### config.mk
export PLATFORM = ihp-sg13g2
export DESIGN_NAME = mem_access_ctrl
export DESIGN_NICKNAME = d
export VERILOG_FILES = /design/src/rtl/mem_access_ctrl_pkg.sv /design/src/rtl/mem_access_ctrl_align.sv /design/src/rtl/mem_access_ctrl.sv
export SDC_FILE = /design/constraint.sdc
export NUM_CORES = 1
export LEC_CHECK = 0
export BUFFER_PORTS_ARGS = -buffer_cell sg13g2_buf_2
export CAP_MARGIN = 10
export CORE_ASPECT_RATIO = 0.8
export CORE_UTILIZATION = 47
export CTS_BUF_LIST = sg13g2_buf_2
export CTS_CLUSTER_DIAMETER = 40
export DETAILED_ROUTE_END_ITERATION = 10
export PLACE_DENSITY = 0.76
export SYNTH_ARGS = -nofsm -noshare
export SYNTH_HDL_FRONTEND = slang
export SYNTH_SLANG_ARGS = --single-unit
export TNS_END_PERCENT = 100
### constraint.sdc
create_clock -name clk -period 1.4 [get_ports clk]
set_input_delay 0.07 -clock clk [delete_from_list [all_inputs] [get_ports clk]]
set_output_delay 0.07 -clock clk [all_outputs]
set_load 0.02 [all_outputs]
### src/rtl/mem_access_ctrl_pkg.sv
// LC-3b shared types for the memory stage: opcodes, MEM FSM states, captured-request payload.
package lc3b_types;

    localparam int unsigned WORD_W = 16;
    localparam int unsigned BE_W   = 2;

    typedef logic [WORD_W-1:0] lc3b_word;

    typedef enum logic [3:0] {
        OP_BR  = 4'b0000, OP_ADD = 4'b0001, OP_LDB = 4'b0010, OP_STB  = 4'b0011,
        OP_JSR = 4'b0100, OP_AND = 4'b0101, OP_LDR = 4'b0110, OP_STR  = 4'b0111,
        OP_RTI = 4'b1000, OP_NOT = 4'b1001, OP_LDI = 4'b1010, OP_STI  = 4'b1011,
        OP_JMP = 4'b1100, OP_SHF = 4'b1101, OP_LEA = 4'b1110, OP_TRAP = 4'b1111
    } lc3b_opcode;

    typedef enum logic [1:0] {IDLE, ACCESS, INDIR} mem_state_t;

    typedef struct packed {
        lc3b_opcode op;
        lc3b_word   addr;
        lc3b_word   wdata;
    } mem_req_t;

    function automatic logic is_mem_op(lc3b_opcode op);
        return (op == OP_LDR) || (op == OP_LDB) || (op == OP_STR) ||
               (op == OP_STB) || (op == OP_LDI) || (op == OP_STI);
    endfunction

    function automatic logic is_indirect(lc3b_opcode op);
        return (op == OP_LDI) || (op == OP_STI);
    endfunction

    function automatic logic is_direct_store(lc3b_opcode op);
        return (op == OP_STR) || (op == OP_STB);
    endfunction

endpackage

### src/rtl/mem_access_ctrl_align.sv
// Byte-lane helper: LDB byte extract with sign extension, STB data replication and lane enables.
module mem_byte_align
    import lc3b_types::*;
(
    input  logic            addr_lsb,
    input  lc3b_word        rdata,
    input  lc3b_word        wdata,
    output lc3b_word        ldb_data,
    output lc3b_word        stb_wdata,
    output logic [BE_W-1:0] stb_be
);

    logic [7:0] rbyte;

    always_comb begin
        rbyte     = addr_lsb ? rdata[15:8] : rdata[7:0];
        ldb_data  = {{8{rbyte[7]}}, rbyte};
        stb_wdata = {wdata[7:0], wdata[7:0]};
        stb_be    = addr_lsb ? 2'b10 : 2'b01;
    end

endmodule

### src/rtl/mem_access_ctrl.sv
// LC-3b memory stage: captures one instruction from EX and sequences its dcache access(es).
// Optional stall-cycle counter enabled by defining MEM_PERF_CNT_EN.
module mem_access_ctrl
    import lc3b_types::*;
#(
    parameter int unsigned ADDR_W = 16,
    parameter int unsigned DATA_W = 16
) (
    input  logic              clk,
    input  logic              reset_n,
    input  logic              load_mem,
    input  logic              valid_in,
    input  logic [3:0]        op_in,
    input  logic [ADDR_W-1:0] addr_in,
    input  logic [DATA_W-1:0] wdata_in,
    input  logic              dmem_resp,
    input  logic [DATA_W-1:0] dmem_rdata,
    output logic              dmem_read,
    output logic              dmem_write,
    output logic [ADDR_W-1:0] dmem_address,
    output logic [DATA_W-1:0] dmem_wdata,
    output logic [1:0]        dmem_byte_enable,
    output logic              mem_stall,
    output logic              wb_valid,
    output logic [DATA_W-1:0] wb_data,
    output logic [31:0]       perf_stall_cycles
);

    mem_state_t state_q, state_d;
    mem_req_t   req_q, req_d;
    lc3b_word   ptr_q, ptr_d;
    logic       wb_valid_d;
    lc3b_word   wb_data_d;
    lc3b_opcode op_new;
    lc3b_word   ldb_data, stb_wdata;
    logic [1:0] stb_be;
    logic       final_acc_c, resp_final_c, capture_ok_c, capture_legal_c;

    assign op_new = lc3b_opcode'(op_in);

    mem_byte_align u_align (
        .addr_lsb  (req_q.addr[0]),
        .rdata     (dmem_rdata),
        .wdata     (req_q.wdata),
        .ldb_data  (ldb_data),
        .stb_wdata (stb_wdata),
        .stb_be    (stb_be)
    );

    // A new capture is accepted while idle or alongside the last response of the current op.
    always_comb begin
        final_acc_c     = (state_q == INDIR) || ((state_q == ACCESS) && !is_indirect(req_q.op));
        resp_final_c    = dmem_resp && final_acc_c;
        mem_stall       = (state_q != IDLE) && !resp_final_c;
        capture_ok_c    = (state_q == IDLE) || resp_final_c;
        // a non-mem op next to a final response would need a second wb slot, so it is illegal
        capture_legal_c = (state_q == IDLE) ||
                          (resp_final_c && (!valid_in || is_mem_op(op_new)));
    end

    // Request decode from registered state and captured instruction.
    always_comb begin
        dmem_read        = 1'b0;
        dmem_write       = 1'b0;
        dmem_address     = '0;
        dmem_wdata       = req_q.wdata;
        dmem_byte_enable = 2'b11;
        case (state_q)
            ACCESS: begin
                dmem_write   = is_direct_store(req_q.op);
                dmem_read    = !is_direct_store(req_q.op);
                dmem_address = ((req_q.op == OP_LDB) || (req_q.op == OP_STB)) ?
                               req_q.addr : {req_q.addr[15:1], 1'b0};
                if (req_q.op == OP_STB) begin
                    dmem_wdata       = stb_wdata;
                    dmem_byte_enable = stb_be;
                end
            end
            INDIR: begin
                dmem_read    = (req_q.op == OP_LDI);
                dmem_write   = (req_q.op == OP_STI);
                dmem_address = {ptr_q[15:1], 1'b0};
            end
            default: ;
        endcase
    end

    // Next-state, capture and writeback result.
    always_comb begin
        state_d    = state_q;
        req_d      = req_q;
        ptr_d      = ptr_q;
        wb_valid_d = 1'b0;
        wb_data_d  = wb_data;
        case (state_q)
            ACCESS: begin
                if (dmem_resp) begin
                    if (is_indirect(req_q.op)) begin
                        ptr_d   = dmem_rdata;
                        state_d = INDIR;
                    end else begin
                        state_d    = IDLE;
                        wb_valid_d = 1'b1;
                        case (req_q.op)
                            OP_LDR:  wb_data_d = dmem_rdata;
                            OP_LDB:  wb_data_d = ldb_data;
                            default: wb_data_d = req_q.addr;
                        endcase
                    end
                end
            end
            INDIR: begin
                if (dmem_resp) begin
                    state_d    = IDLE;
                    wb_valid_d = 1'b1;
                    wb_data_d  = (req_q.op == OP_LDI) ? dmem_rdata : ptr_q;
                end
            end
            default: ;
        endcase
        if (load_mem && valid_in && capture_ok_c) begin
            if (is_mem_op(op_new)) begin
                req_d   = '{op: op_new, addr: addr_in, wdata: wdata_in};
                state_d = ACCESS;
            end else if (state_q == IDLE) begin
                wb_valid_d = 1'b1;
                wb_data_d  = addr_in;
            end
        end
    end

    always_ff @(posedge clk or negedge reset_n) begin
        if (!reset_n) begin
            state_q  <= IDLE;
            req_q    <= '0;
            ptr_q    <= '0;
            wb_valid <= 1'b0;
            wb_data  <= '0;
        end else begin
            state_q  <= state_d;
            req_q    <= req_d;
            ptr_q    <= ptr_d;
            wb_valid <= wb_valid_d;
            wb_data  <= wb_data_d;
        end
    end

`ifdef MEM_PERF_CNT_EN
    logic [31:0] perf_q;

    // Saturating count of cycles EX is held.
    always_ff @(posedge clk or negedge reset_n) begin
        if (!reset_n) begin
            perf_q <= '0;
        end else if (mem_stall && (perf_q != 32'hFFFF_FFFF)) begin
            perf_q <= perf_q + 32'd1;
        end
    end

    assign perf_stall_cycles = perf_q;
`else
    assign perf_stall_cycles = 32'd0;
`endif

`ifndef SYNTHESIS
    load_mem_protocol: assert property (@(posedge clk) disable iff (!reset_n)
                                        load_mem |-> capture_legal_c)
        else $error("mem_access_ctrl: load_mem while MEM busy");
`endif

endmodule
; ---- After elaboration in Yosys (flattened, before gate mapping)
; Cells that the tools add are included.
[word_totals]
register_bits = 71
inputBits = 57
word_cells = 75
[op_classes]
n_eq_ne = 14
n_mux = 32
reduce_logical = 22
[ops]
columns = operator, n
row1 = 2-to-1 mux 16 bit, 9
row2 = case mux 16 bit (2 select lines), 3
row3 = equality test 4 x 2 -> 1 bit (second input constant), 4
row4 = equality test 4 x 3 -> 1 bit (second input constant), 4
row5 = equality test 4 bit (second input constant), 4
row6 = 2-to-1 mux 2 bit, 8
row7 = logical OR 1 bit, 10
row8 = 2-to-1 mux 8 bit, 1
row9 = 2-to-1 mux 1 bit, 7
row10 = case mux 1 bit (2 select lines), 3
row11 = logical AND 1 bit, 5
row12 = case mux 2 bit (2 select lines), 1
row13 = zero test 1 bit, 3
row14 = AND reduction 3 bit, 1
row15 = equality test 2 x 1 -> 1 bit (second input constant), 1
row16 = equality test 2 bit (second input constant), 1
row17 = zero test 2 bit, 1
row18 = AND reduction 2 bit, 1
row19 = nonzero test 2 bit, 1

; ---- Logic depth before layout (Yosys ltp)
; Gate-level depths: netlist of the first run.
[logic_depth]
ltp_word = 9
depth_mapped = 8

; ---- Hierarchy
; A second synthesis of the first run with hierarchy kept.
[hier_totals]
hier_cells = 408
hier_area_um2 = 7513.6
[modules_own_cells]
columns = mod, instances, cells_per_inst, area_each_um2, seq_area_each_um2
row1 = mem_access_ctrl, 1, 373, 7136.2, 3478.2
row2 = mem_byte_align, 1, 35, 377.4, 0.0

; ---- Worst setup path before layout of the first run
; OpenSTA, ideal clock, no wires.
[synth_timing]
kind = reg-to-reg
start = register req_q[33] in the netlist's numbering
end = register req_q[17] in the netlist's numbering
setup_time_ps = 122
arrival_time_ps = 1049
slack_ps = 229
path_stages_with_launch = 9
n_path_buf = 3
period_less_slack_ps = 1171
cell_sequence = dfrbpq_1 -> buf_8 -> nand3b_1 -> nand2_2 -> a21oi_2 -> o21ai_1 -> buf_8 -> buf_16 -> mux2_1
[synth_between]
elab_chain_cells = 9
elab_cells_between_ends = 10
[synth_lines]
columns = element, line_no
row1 = "start, declared", mem_access_ctrl.sv:30  ; mem_req_t req_q, req_d;
row2 = "start signal, assigned", mem_access_ctrl.sv:141  ; req_q <= req_d;
row3 = equality test 4 bit, mem_access_ctrl_pkg.sv:30  ; return (op == OP_LDI) || (op == OP_STI);
row4 = logical OR 1 bit *, mem_access_ctrl_pkg.sv:30
row5 = zero test 1 bit *, mem_access_ctrl.sv:52  ; final_acc_c = (state_q == INDIR) || ((state_q == ACCESS) && !is_indirect(req_q.op));
row6 = logical AND 1 bit *, mem_access_ctrl.sv:52
row7 = logical OR 1 bit *, mem_access_ctrl.sv:52
row8 = logical AND 1 bit *, mem_access_ctrl.sv:53  ; resp_final_c = dmem_resp && final_acc_c;
row9 = logical OR 1 bit *, mem_access_ctrl.sv:55  ; capture_ok_c = (state_q == IDLE) || resp_final_c;
row10 = logical AND 1 bit *, mem_access_ctrl.sv:121  ; if (load_mem && valid_in && capture_ok_c) begin
row11 = AND reduction 2 bit (no source line) *, --
; Every way passes the cells marked *; elsewhere a longest branch is shown, timed or not.
; A chain may end at the register's enable or synchronous reset.

; ---- Worst setup path in the final report of the first run
[layout_timing]
start = register state_q[0]
end = output port dmem_wdata[12]
[layout_between]
elab_chain_cells = 2
[layout_lines]
columns = element, line_no
row1 = "start, declared", mem_access_ctrl.sv:29  ; mem_state_t state_q, state_d;
row2 = "start signal, assigned", mem_access_ctrl.sv:140  ; state_q <= state_d;
row3 = equality test 2 x 1 -> 1 bit, mem_access_ctrl.sv:68  ; case (state_q)
row4 = 2-to-1 mux 16 bit, mem_access_ctrl.sv:68
row5 = "end, declared", mem_access_ctrl.sv:21  ; output logic [DATA_W-1:0] dmem_wdata,
; Every way passes these cells.

==> reports/results.ini, run 1 <==
[power_and_ir_drop]
power_density_mw_per_mm2=623
power.total_mw=6.26
clockPowerShare_pct=11.7
swShare_pct=26.6
p_switching_mw=1.67
ir_drop_mv=10.8
cell_internal_pwr_mw=4.59
seqPwrFrac_pct=59.8
power.leakage_nw=465
combPwrFrac_pct=28.5

[synthesis]
ys_seq_area_share_pct=44.4
synth_area_mm2=0.00784
synth_top_area_share_pct=44.4
synth_area_per_cell_um2=16.8
ys_seq_elements=71
syn_inst=467
synth_area_leader_cell=dfrbpq_1
ys_warn_count=1
synthTopCellsByArea=dfrbpq_1 44%, mux2_1 15%, o21ai_1 5.2%
synth_cell_type_count=30

[run_status]
run_status=complete, but fails checks
violations=fanout limit

[global_route]
grt_max_degree=17
grt_pass1_vias=4156
grt_antenna_before_repair=0
grt_first_pass_wirelength_um=28100
grt_usage_pct=9.23
grt-ovfl-total=0

[placement]
post-place-ws_ns=0.0647
gp_congestion=0.532
place_area_mm2=0.00876
port_buffers=110
hpwl_um=14800

[route]
wl_metal4_um=766
postRouteAntennaNets=0
wl_metal2_um=9650
via_per_inst=5.92
drc=0
routed-wl-metal3_um=8620
wl_um=19100
firstDrtPassIters=4
drtIter0Drc=231
avgRoutedWirePerCell_um=27.7
vias=4073

[clock_network]
clk_pin_slew_ns=0.06
clock_latency_ns=0.34
clock_path_buffers=2
cts_sinks=71
cts_tree=built
root_buffer=buf_2
htree_levels=4
numCtsBuffers=17

[sta]
fin_tns_setup_ns=0
fmax_ghz=0.734
fin_crit_ns=1.36
post-route-period-util_pct=97.3
fin_skew_ns=0.0182
slew_headroom_pct=89.2
worstMarginPinSlew_ns=0.271
drv_fanout=1
drv_slew=0
setup_viol=0
finalWorstSetupSlack_ns=0.0376
hold_viol=0
rsz0062_at_grt=true

[setup_path]
r2r_cells=7
cp-start-kind=flip-flop
rrSetupSlack_ns=0.09
criticalPathCategory=flip-flop to output port
worstPathArrival_ns=1.29
r2r-end=req_q[5]$_DFFE_PN0P_
cp_cell_sequence=buf_1 -> nand2b_2 -> nor4_2 -> buf_8 -> mux2_1 -> buf_2
slowest_stage=dfrbpq_2
r2r_start=req_q[33]$_DFFE_PN0P_
worst_path_largest_cell_delay_ns=0.22
worst_ep_required_time_ns=1.33
crit_fanout=8
cp-end-kind=output port

[hold_path]
holdPathStages=4
hold_class=input port to flip-flop
hold_end=state_q[0]$_DFF_PN0_
min_from=dmem_resp

[floorplan]
nWellTaps=0
fp.dieW_um=179
core_mm2=0.0163
io_pins=143
rows=30
start_util_pct=48.0
dieArea_mm2=0.0270
fp.dieH_um=151

[layout]
antenna_cells=0
n_fill_cell=834
design_area_mm2=0.0100
layout.nets=738
area_delta_synth_final_pct=28.0
regArea_mm2=0.00349
layout-drive-gt1-share_pct=25.0
multiInputGateArea_mm2=0.00339

[job]
max_cap_viol_count=0

-- logic make-up after synthesis --
logic type | count (synthesis) | share of synthesized area [%]
compound gates | 123 | 16.3
buf+inv | 115 | 12.9
simple gates | 85 | 9.62
mux | 72 | 16.8
flops | 71 | 44.4
other cells | 1 | 0.0925
-- layout by cell type, fill, tap and decap left out, types with 2 or more instances in the layout --
cell type | synthesis | layout
mux2_2 | 6 | 6
buf_2 | 13 | 139
tielo | 1 | 32
nor2b_2 | 2 | 6
nor2b_1 | 6 | 2
nor4_2 | 1 | 2
inv_1 | 40 | 49
nand3_1 | 5 | 5
dlygate4sd3_1 | 0 | 52
nand2_2 | 1 | 2
nand2_1 | 33 | 32
a21o_1 | 9 | 9
a21oi_1 | 24 | 24
buf_4 | 6 | 7
mux2_1 | 66 | 66
a22oi_1 | 32 | 32
buf_8 | 4 | 2
dfrbpq_1 | 71 | 67
nor2_1 | 6 | 5
nand2b_1 | 11 | 10
buf_1 | 49 | 56
nor3_1 | 7 | 7
and3_1 | 7 | 7
dfrbpq_2 | 0 | 4
and2_1 | 3 | 3
o21ai_1 | 45 | 45
a221oi_1 | 12 | 12
nor2_2 | 1 | 2
-- registers in the layout (all words and copies together), names as in the netlist --
| name | flops |
|---|---|
| req_q | 36 |
| wb_valid | 1 |
| ptr_q | 16 |
| state_q | 2 |
| wb_data | 16 |
-- power by group through the flow --
| stage | clock network [mW] | registers [mW] | logic, mW |
|---|---|---|---|
| 2_1_floorplan | 0 | 3.76 | 1.11 |
| 3_3_place_gp | 0 | 3.77 | 1.59 |
| 3_5_place_dp | 0 | 3.79 | 1.63 |
| 4_1_cts | 0.745 | 3.75 | 1.73 |
| 5_1_grt | 0.829 | 3.79 | 1.92 |
| 6_report | 0.730 | 3.74 | 1.78 |
-- routing by layer --
layer   part of all wire (%)  track usage (%)  up-vias
Metal1                     -                -     2040
Metal3                    45             15.4      171
Metal2                    51             22.2     1856
Metal4                   4.0           0.0848        6
Metal5                  0.10                0        -
-- layout make-up --
class	instances	share of cell area, %
sequential	71	34.7
multi-input combinational	280	33.7
timing repair buffer	239	25.0
tie	32	2.31
inverter	40	2.17
clock buffer	17	1.54
clock inverter	9	0.488
-- timing repair --
action | in CTS | in global routing
setup buffers | 2 | 13
pin swaps | 1 | 1
endpoints found under the hold margin | 67 | 2
gates resized for setup | 14 | 16
cloned | 0 | 0
endpoints found under the setup margin | 20 | 54
hold buffers | 51 | 1
-- synth_stat cells, drive strengths merged --
cell type	number
tielo	1
inv	40
buf	75
nor2b	8
nor3	7
dfrbpq	71
nor4	2
a221oi	12
mux2	72
a21oi	25
and3	7
and2	3
a22oi	32
nand2	34
a21o	9
nand3	5
nor2	7
nand2b	11
nand3b	1
o21ai	45
-- how the worst max path moves through the flow --
stage,from,end,slack [ns]
5_1_grt,state_q[0]$_DFF_PN0_,dmem_wdata[11],-0.07
6_report,state_q[0]$_DFF_PN0_,dmem_wdata[12],0.04
3_5_place_dp,req_q[33]$_DFFE_PN0P_,req_q[5]$_DFFE_PN0P_,0.06
2_1_floorplan,req_q[33]$_DFFE_PN0P_,req_q[17]$_DFFE_PN0P_,0.23
4_1_cts,req_q[16]$_DFFE_PN0P_,dmem_byte_enable[0],0.003
3_3_place_gp,req_q[33]$_DFFE_PN0P_,req_q[29]$_DFFE_PN0P_,0.13
-- critical path: cells and delay by family, from the launching register on --
family                 cells  cell delay [ns]
buffers and inverters      3             0.35
multiplexers               1             0.17
flip-flops                 1             0.22
AND/OR/NAND/NOR            2             0.24
-- through the flow --
step | std cells | util (%) | hold slack [ns]
6_report | 688 | 61.5 | 0.0531
5_1_grt | 688 | 61.5 | 0.0302
2_1_floorplan | 498 | - | 0.167
4_1_cts | 674 | 60.4 | 0.0159
3_5_place_dp | 595 | 53.7 | 0.256
3_3_place_gp | 595 | 53.7 | 0.259
Power figures use the tool's default switching activity.
==> inputs of run 2 (changes only) <==
--- a/config.mk
+++ b/config.mk
@@ -9,7 +9,7 @@
 export CAP_MARGIN = 10
 export CORE_ASPECT_RATIO = 0.8
 export CORE_UTILIZATION = 47
-export CTS_BUF_LIST = sg13g2_buf_2
+export CTS_BUF_LIST = sg13g2_buf_16
 export CTS_CLUSTER_DIAMETER = 40
 export DETAILED_ROUTE_END_ITERATION = 10
 export PLACE_DENSITY = 0.76
==> run 2 against run 1 <==
  * The run still ends with fanout limit unresolved
  * Power is 27% higher
  * Fmax increased by 3.8%
  * Cell count fell by 9.3%
  * Critical endpoint is now dmem_address[12]
  * Largest power group unchanged
==> reports/results.ini, run 2 (synthesized netlist as in run 1, its figures left out) <==
[placement]
hpwl_um=14800  ; unchanged
gp_congestion=0.532  ; unchanged
port_buffers=110  ; unchanged

[power_and_ir_drop]
power_density_mw_per_mm2=820  ; +32%
power.leakage_nw=488  ; +5.1%
ir_drop_mv=16.5  ; +53%
swShare_pct=23.9  ; -2.8 points
p_switching_mw=1.89  ; +13%
seqPwrFrac_pct=47.7  ; -12 points
clockPowerShare_pct=31.3  ; +20 points
cell_internal_pwr_mw=6.03  ; +31%
combPwrFrac_pct=21.0  ; -7.5 points

[floorplan]
io_pins=143  ; unchanged
core_mm2=0.0163  ; unchanged
start_util_pct=48.0  ; unchanged
fp.dieW_um=179  ; unchanged
fp.dieH_um=151  ; unchanged
dieArea_mm2=0.0270  ; unchanged
nWellTaps=0  ; unchanged
rows=30  ; unchanged

[route]
postRouteAntennaNets=0  ; unchanged
vias=3833  ; -5.9%
firstDrtPassIters=4  ; unchanged
routed-wl-metal3_um=8430  ; -2.2%
avgRoutedWirePerCell_um=30.1  ; +8.7%
wl_um=18800  ; -1.4%
wl_metal2_um=9400  ; -2.6%
wl_metal4_um=943  ; +23%
drtIter0Drc=279  ; +21%
drc=0  ; unchanged
via_per_inst=6.14  ; +3.8%

[global_route]
grt_max_degree=17  ; unchanged
grt_first_pass_wirelength_um=27400  ; -2.5%
grt_usage_pct=9.11  ; -0.11 points
grt_pass1_vias=3926  ; -5.5%
grt-ovfl-total=0  ; unchanged
grt_antenna_before_repair=0  ; unchanged

[layout]
layout.nets=674  ; -8.7%
regMostFlops=req_q
area_delta_synth_final_pct=23.2
n_fill_cell=857  ; +2.8%
largest_register_ffs=36  ; unchanged
layout_common_cells=119 x buf_2, 70 x dfrbpq_1, 66 x mux2_1, 49 x inv_1, 49 x buf_1
antenna_cells=0  ; unchanged
final_common_cell=buf_2
layout-drive-gt1-share_pct=25.5  ; +0.48 points
reg.largest.list=req_q (36), ptr_q (16), wb_data (16)

[hold_path]
holdPathStages=3  ; -1
hold_class=input port to flip-flop

[clock_network]
clk_pin_slew_ns=0.02  ; -0.04 ns
root_buffer=buf_16
postCtsHoldBufs=0  ; -100%
cts_sinks=71  ; unchanged
htree_levels=4  ; unchanged
clock_latency_ns=0.21  ; -0.13 ns
clock_path_buffers=2  ; unchanged
numCtsBuffers=17  ; unchanged
cts_tree=built

[setup_path]
r2r_cells=5  ; -2
worstPathArrival_ns=1.24  ; -0.05 ns
cp-start-kind=flip-flop
rrSetupSlack_ns=0.10  ; about the same
r2r_start=req_q[33]$_DFFE_PN0P_
crit_start=state_q[1]$_DFF_PN0_
worst_ep_required_time_ns=1.33  ; about the same
criticalPathCategory=flip-flop to output port
crit_fanout=8  ; unchanged
r2r-end=ptr_q[1]$_DFFE_PN0P_
cp-end-kind=output port
worstSetupEndpoint=dmem_address[12]

[sta]
slew_headroom_pct=88.5  ; -0.70 points
fin_skew_ns=0.00379  ; -0.0144 ns
worstMarginPinSlew_ns=0.289  ; +0.0175 ns
post-route-period-util_pct=93.7  ; -3.6 points
drv_fanout=1  ; unchanged
fmax_ghz=0.762  ; +3.8%
fin_tns_setup_ns=0  ; unchanged
hold_slack_ns=0.0430  ; -0.0101 ns
setup_viol=0  ; unchanged
fin_crit_ns=1.31  ; -0.0503 ns
hold_viol=0  ; unchanged
drv_slew=0  ; unchanged

[job]
max_cap_viol_count=0  ; unchanged

[run_status]
run_status=complete, but fails checks
violations=fanout limit

run 2: power groups by stage:
stage / Sequential (mW) / Combinational, mW / Clock [mW]
after floorplan: 3.76 / 1.11 / 0
after global placement: 3.77 / 1.59 / 0
after detailed placement: 3.79 / 1.63 / 0
after CTS: 3.78 / 1.65 / 2.50
after global routing: 3.83 / 1.80 / 2.59
final: 3.78 / 1.66 / 2.48
run 2: layer usage:
metal / global-route usage, % / share of wire, % / up-vias
Metal5: 0 / 0.11 / -
Metal4: 0.0848 / 5.0 / 2
Metal3: 14.8 / 45 / 158
Metal2: 22.4 / 50 / 1754
Metal1: - / - / 1919
run 2: how the worst min path moves through the flow:
stage	from	to	slack [ns]
6_report	addr_in[8]	wb_data[8]$_DFF_PN0_	0.04
5_1_grt	wdata_in[14]	req_q[14]$_DFFE_PN0P_	0.03
4_1_cts	addr_in[1]	wb_data[1]$_DFF_PN0_	0.03
3_5_place_dp	addr_in[8]	wb_data[8]$_DFF_PN0_	0.26
3_3_place_gp	addr_in[14]	wb_data[14]$_DFF_PN0_	0.26
2_1_floorplan	reset_n	ptr_q[0]$_DFFE_PN0P_	0.17
run 2: area by class of cell:
| class | count | area, µm² | area share [%] |
|---|---|---|---|
| sequential | 71 | 3480 | 36.0 |
| multi-input combinational | 280 | 3370 | 34.9 |
| timing repair buffer | 175 | 1550 | 16.0 |
| clock buffer | 17 | 771 | 7.98 |
| tie | 32 | 232 | 2.40 |
| inverter | 40 | 218 | 2.25 |
| clock inverter | 9 | 49.0 | 0.507 |
run 2: metrics by stage:
step | total power, mW | setup slack [ns] | instance area [µm²] | std cells | utilization, %
6_report | 7.92 | 0.0880 | 9670 | 624 | 59.2
5_1_grt | 8.22 | -0.00319 | 9670 | 624 | 59.2
4_1_cts | 7.92 | 0.0280 | 9600 | 621 | 58.8
3_5_place_dp | 5.42 | 0.0647 | 8760 | 595 | 53.7
3_3_place_gp | 5.36 | 0.132 | 8760 | 595 | 53.7
2_1_floorplan | 4.87 | 0.229 | 8070 | 498 | -
run 2: worst max-delay path, stage by stage (launching register included):
cell	delay (ns)
dfrbpq_1	0.27
nor2b_2	0.19
buf_2	0.15
buf_1	0.18
a22oi_1	0.10
inv_1	0.05
buf_2	0.10
run 2: timing repair:
action                     4_1_cts  5_1_grt
gates resized for setup          4       10
hold endpoints to repair         0        0
setup buffers                    0        3
pin swaps                        0        2
setup endpoints to repair       14       50
cloned                           0        0
==> inputs of run 3 (changes only) <==
--- a/config.mk
+++ b/config.mk
@@ -5,14 +5,15 @@
 export SDC_FILE = /design/constraint.sdc
 export NUM_CORES = 1
 export LEC_CHECK = 0
+export ABC_AREA = 1
 export BUFFER_PORTS_ARGS = -buffer_cell sg13g2_buf_2
 export CAP_MARGIN = 10
 export CORE_ASPECT_RATIO = 0.8
-export CORE_UTILIZATION = 47
+export CORE_UTILIZATION = 45
 export CTS_BUF_LIST = sg13g2_buf_16
 export CTS_CLUSTER_DIAMETER = 40
 export DETAILED_ROUTE_END_ITERATION = 10
-export PLACE_DENSITY = 0.76
+export PLACE_DENSITY = 0.72
 export SYNTH_ARGS = -nofsm -noshare
 export SYNTH_HDL_FRONTEND = slang
 export SYNTH_SLANG_ARGS = --single-unit
==> run 3 against run 2 <==
  * The run still ends with fanout limit unresolved
  * Worst setup slack improved by 0.012 ns
  * Fmax rose by 0.93%
  * Routed wire length up 9.5%
  * First-iteration DRC count is 36% higher
  * Sequential power is 9.3% higher
  * Worst hold slack got worse by 0.012 ns
  * Sequential share of layout area down 1.9 points
==> reports/results.ini, run 3 <==
[layout]
area_delta_synth_final_pct=24.4
final_core_utilization_pct=57.8  ; -1.4 points
reg.largest.list=req_q (36), ptr_q (16), wb_data (16)
layout_common_cells=149 x nand2_1, 116 x buf_2, 101 x inv_1, 90 x o21ai_1, 70 x dfrbpq_1
regMostFlops=req_q
finalNonFillerCells=819  ; +31%
final_common_cell=nand2_1
layout-drive-gt1-share_pct=19.9  ; -5.6 points
layout.nets=869  ; +29%
largest_register_ffs=36  ; unchanged
antenna_cells=0  ; unchanged

[synthesis]
synth_cell_type_count=22  ; -27%
ys_seq_elements=71  ; unchanged
synth-simple-area-share_pct=26.4  ; +17 points
synthTopCellsByArea=dfrbpq_1 42%, nand2_1 13%, o21ai_1 9.9%
synth_common_cells=150 x nand2_1, 92 x inv_1, 90 x o21ai_1, 71 x dfrbpq_1, 51 x buf_1
synth_xor_area_share_pct=0  ; unchanged
synth_comb_area_leader=simple AND/OR/NAND/NOR gates
ys_warn_count=1  ; unchanged
synth_area_per_cell_um2=12.6  ; -25%
synth_top_area_share_pct=42.4  ; -2.0 points
yosysMostFrequentCell=nand2_1
synth_compound_area_share_pct=14.4  ; -1.9 points
synth_area_mm2=0.00821  ; +4.6%
ys_seq_area_share_pct=42.4  ; -2.0 points
muxShareOfSynthArea_pct=1.77  ; -15 points
syn_inst=651  ; +39%
synth_area_leader_cell=dfrbpq_1
synthFlopType=dfrbpq_1

[floorplan]
fp.dieW_um=186  ; +3.7%
fp.dieH_um=156  ; +3.5%
rows=31  ; +3.3%
io_pins=143  ; unchanged
nWellTaps=0  ; unchanged
core_mm2=0.0177  ; +8.2%
start_util_pct=46.5  ; -1.6 points
dieArea_mm2=0.0290  ; +7.3%

[route]
firstDrtPassIters=5  ; +1
wl_um=20600  ; +9.5%
drtIter0Drc=380  ; +36%
drc=0  ; unchanged
vias=4534  ; +18%
avgRoutedWirePerCell_um=25.1  ; -17%
postRouteAntennaNets=0  ; unchanged
via_per_inst=5.54  ; -9.9%

[clock_network]
cts_sinks=71  ; unchanged
clock_latency_ns=0.21  ; about the same
root_buffer=buf_16
numCtsBuffers=17  ; unchanged
cts_tree=built
htree_levels=4  ; unchanged
clock_path_buffers=2  ; unchanged
clk_pin_slew_ns=0.02  ; about the same

[setup_path]
r2r_start=state_q[1]$_DFF_PN0_
slowest_stage=dfrbpq_1
cp_cell_sequence=inv_2 -> nand2_1 -> buf_4 -> nor3_2 -> nand2_2 -> buf_2 -> mux2_1 -> buf_2
crit_top_cell=buf_2
worstPathArrival_ns=1.23  ; about the same
cp-start-kind=flip-flop
crit_fanout=7  ; -1
cp-end-kind=output port
r2r-end=req_q[9]$_DFFE_PN0P_
r2r_cells=11  ; +6
criticalPathCategory=flip-flop to output port
rrSetupSlack_ns=0.14  ; +0.04 ns
worst_ep_required_time_ns=1.33  ; about the same
worst_path_largest_cell_delay_ns=0.21  ; -0.06 ns

[global_route]
grt_max_degree=17  ; unchanged
grt_pass1_vias=4637  ; +18%
grt_first_pass_wirelength_um=31300  ; +14%
grt_usage_pct=9.53  ; +0.42 points
grt-ovfl-total=0  ; unchanged
grt_antenna_before_repair=0  ; unchanged

[job]
max_cap_viol_count=0  ; unchanged

[sta]
post-route-period-util_pct=92.9  ; -0.86 points
fmax_ghz=0.769  ; +0.93%
setup_viol=0  ; unchanged
slew_headroom_pct=89.8  ; +1.3 points
finalWorstSetupSlack_ns=0.100  ; +0.0120 ns
drv_slew=0  ; unchanged
worstMarginPinSlew_ns=0.256  ; -0.0330 ns
fin_crit_ns=1.30  ; -0.0120 ns
fin_skew_ns=0.00531  ; +0.00151 ns
hold_viol=0  ; unchanged
drv_fanout=1  ; unchanged

[placement]
hpwl_um=16500  ; +11%
post-place-ws_ns=0.0981  ; +0.0334 ns
port_buffers=110  ; unchanged
gp_congestion=0.513  ; -3.4%
dp_cells=787  ; +32%

[hold_path]
holdPathStages=3  ; unchanged
hold_end=req_q[8]$_DFFE_PN0P_
min_from=wdata_in[8]
hold_class=input port to flip-flop

[run_status]
run_status=complete, but fails checks
violations=fanout limit

[power_and_ir_drop]
ir_drop_mv=22.5  ; +36%
power_density_mw_per_mm2=883  ; +7.7%
power.leakage_nw=524  ; +7.3%

[run 3: layout make-up]
cell class              count  area [µm²]
flip-flops and latches     71        3480
fillers                  1023        7450
clock buffers              17         771
inverters                  97         544
tie cells                  32         232
clock inverters             9        49.0
multi-input cells         411        3500
repair buffers            182        1630
[run 3: how the worst max path moves through the flow]
stage,startpoint,endpoint,slack [ns],cells past startpoint
3_5_place_dp,req_q[34]$_DFFE_PN0P_,req_q[9]$_DFFE_PN0P_,0.1,11
3_3_place_gp,state_q[1]$_DFF_PN0_,wb_data[12]$_DFF_PN0_,0.18,9
4_1_cts,state_q[1]$_DFF_PN0_,dmem_wdata[12],0.005,8
2_1_floorplan,state_q[1]$_DFF_PN0_,dmem_byte_enable[0],0.31,6
6_report,state_q[1]$_DFF_PN0_,dmem_wdata[8],0.1,8
5_1_grt,state_q[1]$_DFF_PN0_,dmem_wdata[8],-0.00005,8
[run 3: critical path, delay by kind of cell (launching register included)]
kind / cells / cell delay, ns
buffers and inverters: 4 / 0.37
flip-flops: 1 / 0.21
multiplexers: 1 / 0.15
AND/OR/NAND/NOR: 3 / 0.28
[run 3: kinds of logic after synthesis]
kind of cell / count (synthesis)
AOI/OAI and AO/OA: 130
buffers and inverters: 168
DFF: 71
muxes: 8
other: 1
and+or+nand+nor: 273
[run 3: where the power goes]
| group | switching (mW) | internal [mW] | total [mW] |
|---|---|---|---|
| Clock | 0.735 | 1.77 | 2.50 |
| Combinational | 1.45 | 0.932 | 2.38 |
| Sequential | 0.345 | 3.78 | 4.13 |
| Total | 2.53 | 6.48 | 9.01 |
[run 3: metal layers]
layer	track usage [%]	vias up	wire (µm)
Metal3	16.2	162	9430
Metal2	22.5	2022	10200
Metal1	-	2344	-
Metal5	0	-	17
Metal4	0.0925	6	891
[run 3: through the flow]
step / power, mW / hold WS [ns] / setup TNS (ns) / instance area (µm²)
after CTS: 8.98 / 0.00973 / 0 / 10100
after global routing: 9.44 / 0.0162 / -0.0000452 / 10200
after floorplan: 5.62 / 0.167 / 0 / 8430
final: 9.01 / 0.0309 / 0 / 10200
after global placement: 6.36 / 0.245 / 0 / 9300
after detailed placement: 6.45 / 0.246 / 0 / 9300
[run 3: timing repair]
| action | CTS | global route |
|---|---|---|
| pin swaps | 0 | 3 |
| gates resized for setup | 2 | 8 |
| hold buffers | 0 | 0 |
| setup buffers | 0 | 6 |
| setup endpoints to repair | 9 | 23 |
